## config.mk

```make
export PLATFORM = asap7
export DESIGN_NAME = fetch_unit
export DESIGN_NICKNAME = d
export VERILOG_FILES = /design/src/rtl/fetch_unit.sv
export SDC_FILE = /design/constraint.sdc
export NUM_CORES = 1
export LEC_CHECK = 0
export ABC_AREA = 1
export BUFFER_PORTS_ARGS = -buffer_cell BUFx2_ASAP7_75t_R
export CAP_MARGIN = 25
export CORE_UTILIZATION = 40
export CORNER = WC
export DETAILED_ROUTE_END_ITERATION = 8
export PLACE_DENSITY = 0.58
export SKIP_CTS_REPAIR_TIMING = 1
export SYNTH_ARGS = -nofsm -noshare
export SYNTH_HDL_FRONTEND = slang
export SYNTH_SLANG_ARGS = --single-unit
export TNS_END_PERCENT = 50
```

## constraint.sdc

```tcl
# times in ps, capacitances in fF
create_clock -name clk -period 1080 [get_ports clk]
set_clock_uncertainty 10 [all_clocks]
set_input_delay 108 -clock clk [delete_from_list [all_inputs] [get_ports clk]]
set_output_delay 108 -clock clk [all_outputs]
set_load 0.5 [all_outputs]
```

## src/rtl/fetch_unit.sv

```systemverilog
// fetch_unit: sequential PC fetcher feeding a small in-order instruction queue,
// with redirect-driven flush and misaligned-target flagging.
module fetch_unit #(
    parameter logic [31:0] RESET_PC = 32'h0000_0000,
    parameter int          QDEPTH   = 2
) (
    input  logic        clk,
    input  logic        reset_n,
    input  logic        fetch_en,
    output logic [31:0] imem_addr,
    input  logic [31:0] imem_rd_instr,
    input  logic        redirect_valid,
    input  logic [31:0] redirect_pc,
    output logic        out_valid,
    input  logic        out_ready,
    output logic [31:0] out_instr,
    output logic [31:0] out_pc,
    output logic [2:0]  q_count,
    output logic        misalign_err
);
    localparam logic [1:0] IDLE  = 2'd0;
    localparam logic [1:0] FETCH = 2'd1;
    localparam logic [1:0] STALL = 2'd2;
    localparam int         AW    = (QDEPTH == 4) ? 2 : 1;
    localparam logic [2:0] FULL  = 3'(QDEPTH);

    logic [1:0]    state, state_next;
    logic [31:0]   fetch_pc;
    logic [AW-1:0] head, tail;
    logic [31:0]   q_instr [QDEPTH];
    logic [31:0]   q_pc    [QDEPTH];
    logic          full, pop, push;
    logic [2:0]    count_next;

    assign imem_addr  = fetch_pc;
    assign out_valid  = q_count != 3'd0;
    assign out_instr  = out_valid ? q_instr[head] : 32'h0;
    assign out_pc     = out_valid ? q_pc[head] : 32'h0;
    assign full       = q_count == FULL;
    assign pop        = out_valid && out_ready;
    assign push       = state == FETCH && fetch_en && !redirect_valid && (!full || pop);
    assign count_next = redirect_valid ? 3'd0 : q_count + {2'b00, push} - {2'b00, pop};

    // Redirect overrides everything; otherwise fetch_en=0 parks every state in IDLE.
    always_comb begin
        state_next = state;
        if (redirect_valid) state_next = fetch_en ? FETCH : IDLE;
        else if (!fetch_en) state_next = IDLE;
        else if (state == IDLE) state_next = FETCH;
        else if (state == FETCH && count_next == FULL && !pop) state_next = STALL;
        else if (state == STALL && pop) state_next = FETCH;
    end

    always_ff @(posedge clk or negedge reset_n) begin
        if (!reset_n) begin
            state        <= IDLE;
            fetch_pc     <= RESET_PC;
            head         <= '0;
            tail         <= '0;
            q_count      <= 3'd0;
            misalign_err <= 1'b0;
        end else begin
            state        <= state_next;
            q_count      <= count_next;
            misalign_err <= redirect_valid && redirect_pc[1:0] != 2'b00;
            fetch_pc     <= redirect_valid ? {redirect_pc[31:2], 2'b00} : push ? fetch_pc + 32'd4 : fetch_pc;
            head         <= redirect_valid ? '0 : head + AW'(pop);
            tail         <= redirect_valid ? '0 : tail + AW'(push);
        end
    end

    // Payload storage needs no reset: outputs are masked while the queue is empty.
    always_ff @(posedge clk) begin
        if (push) begin
            q_instr[tail] <= imem_rd_instr;
            q_pc[tail]    <= fetch_pc;
        end
    end
endmodule

```

==> results.cfg <==
[run_status]
status = complete, no violations

[placement]
routabilityCongestion = 0.524
dp_hpwl_microns = 1690
placed_cells = 1187
port_buffers = 165

[clock_network]
cts_tree = built
clockBufferDepth = 2
cts.htree.levels = 4
numCtsBuffers = 17
clock_sinks = 162
clockRootBuffer = BUFx4
clk_latency_ps = 126
clk_pin_slew_worst_paths_ps = 23

[min_path]
min_to = q_instr[1][0]
hp-start = imem_rd_instr[0]
hold_class = input pin to flop
hold_depth = 2

[worst_setup_path]
crit_slowest_cell = DFFASRHQNx1
critPathLaunchType = flop
r2r_slack_ps = 469
crit_fanout = 36
critical_path_buf_inv_count = 3
rr_startpoint = q_count[1]
max_stage_delay_ps = 128
worstPathArrival_ps = 623
crit_family = buffers and inverters
cp.required_ps = 962
crit_path_end_kind = output pin
reg2reg_depth = 12
crit_type = flop to output pin
crit_path_frequent_cell = BUFx2
r2r_end = state[0]
worstPathCellList = NAND2x1 -> NOR2x1 -> INVx3 -> BUFx2 -> OA21x2 -> BUFx2

[yosys]
synth_top_area_share_pct = 30.4
yosys-top-cells-area = DFFHQNx1, NOR2x1, DFFASRHQNx1, AO21x1, OA21x2
ys_ff_latch = 162
synthArstFlopShare_pct = 23.5
yosysTopAreaCell = DFFHQNx1
avgSynthCellArea_sq_um = 0.132
ys_types = 34
ys_dominant_reg_cell = DFFHQNx1
synth.yosys.seq_area_share_pct = 42.5
synthCells = 905
yosys_warnings = 1
mappedNetlistArea_sq_um = 119

[timing]
fin_crit_ps = 741
fin_setup_tns_ps = 0
min_period_over_period_pct = 68.6
slew_headroom_pct = 14.6
worst_pin_slew_ps = 273
slew_viol_final = 0
setup_viol_count_final = 0
hold_violations = 0
max_freq_mhz = 1350
rsz0062_at_grt = false

[pwr]
leakage_nw = 1540
ir_drop_v = 0.00164
p_int_mw = 0.483
swShare_pct = 31.2
p_clk_share_pct = 19.9
switchingPower_mw = 0.220
seqPwrFrac_pct = 41.3
powerDensity_mw_per_mm2 = 5000
comb_power_share_pct = 38.7

[cells_and_area]
multiInputGateArea_sq_um = 60.6
instances_no_fill = 1258
regArea_sq_um = 50.6
diodes = 0
fillers = 1660
nNetsFinal = 1189
layout_commonest_cell = NOR2x1
area_growth_pct = 18.2
drive_above_1_share_pct = 31.5
mostFrequentLayoutCells = NOR2x1, BUFx2, AO21x1, DFFHQNx1, OA21x2
fin_util_pct = 48.0

[detailed_routing]
drt.antenna.violating_nets = 0
route.detailed.drc = 0
wl_per_cell_microns = 2.00
wl_m2_microns = 1090
wl_microns = 2520
vias_per_cell = 6.48
vias = 8148
firstDrtPassIters = 3
drt_iter0_drc = 135
dr_wl_m4_microns = 221
wl_m3_microns = 1110

[grt]
grt_max_degree = 96
overflow = 0
track_usage_pct = 8.33
first_global_vias = 7423
grt_pass1_wl_microns = 3850

[die]
initial_core_util_pct = 40.6
die_y_microns = 19.3
die_area_sq_um = 371
core-area_sq_um = 293
ios = 170
die_w_microns = 19.3
num_rows = 63

[run]
drv_cap = 0
==> per-stage QoR <==
step           power [mW]  cell area [sq um]  setup slack [ps]  hold WS (ps)
3_5_place_dp        0.569                132               444           100
4_1_cts             0.709                138               322         -12.4
2_1_floorplan       0.503                121               508          69.8
5_1_grt             0.733                141               296         0.264
6_report            0.704                141               339          8.14
3_3_place_gp        0.569                132               445           100
==> worst max-delay path by stage <==
stage | slack [ps] | startpoint | cells past startpoint | end
global placement | 445 | redirect_valid | 12 | state[1]
CTS | 322 | q_count[1] | 6 | out_pc[20]
finish | 339 | q_count[1] | 6 | out_pc[20]
floorplan | 508 | q_count[1] | 12 | state[1]
detailed placement | 444 | redirect_valid | 12 | state[1]
global route | 296 | q_count[1] | 6 | out_pc[20]
==> registers in the layout, indices dropped and copies added (netlist names) <==
register      count
q_count           3
q_pc             60
imem_addr        30
head              1
misalign_err      1
q_instr          64
tail              1
state             2
==> power groups by stage <==
stage | logic, mW | clock network (mW) | registers, mW
floorplan | 0.210 | 0 | 0.292
global placement | 0.273 | 0 | 0.296
finish | 0.273 | 0.140 | 0.291
detailed placement | 0.274 | 0 | 0.296
global route | 0.292 | 0.147 | 0.295
CTS | 0.275 | 0.142 | 0.291
==> synth_stat cells, types with 2 or more instances <==
master	n
NOR2x1	284
AO21x1	149
DFFHQNx1	124
OA21x2	70
INVx1	44
DFFASRHQNx1	38
BUFx2	29
NAND2x1	23
OAI21x1	20
BUFx3	18
AND2x2	14
AO22x1	13
AND3x1	10
AOI22x1	10
XOR2x2	10
BUFx6f	9
AOI21x1	7
NAND2x2	6
NOR2x2	4
INVx2	3
NAND3x1	3
AND4x1	2
AO221x1	2
AOI221x1	2
BUFx12f	2
==> logic make-up after synthesis <==
group           after synthesis  share of synthesized area [%]
compound gates              274                           22.9
fa+ha+maj                     1                          0.171
other cells                   2                         0.0734
simple gates                348                           26.3
buf+inv                     107                           6.59
flops                       162                           42.5
xor+xnor                     11                           1.48
==> layer usage <==
metal	up-vias	track usage, %	share of wire (%)
M3	372	15.1	44
M7	-	0	0
M1	3326	-	-
M2	4356	20.1	43
M6	0	0	0
M4	94	3.20	8.8
M5	0	2.66	3.7
==> area by class of cell <==
| class | count | area share, % |
|---|---|---|
| clock buffer | 26 | 3.99 |
| clock inverter | 6 | 0.290 |
| inverter | 49 | 1.70 |
| multi-input combinational | 634 | 43.1 |
| sequential | 162 | 35.9 |
| tap | 126 | 2.61 |
| tie | 42 | 1.30 |
| timing repair buffer | 213 | 11.1 |
Power figures use the tool's default switching activity.
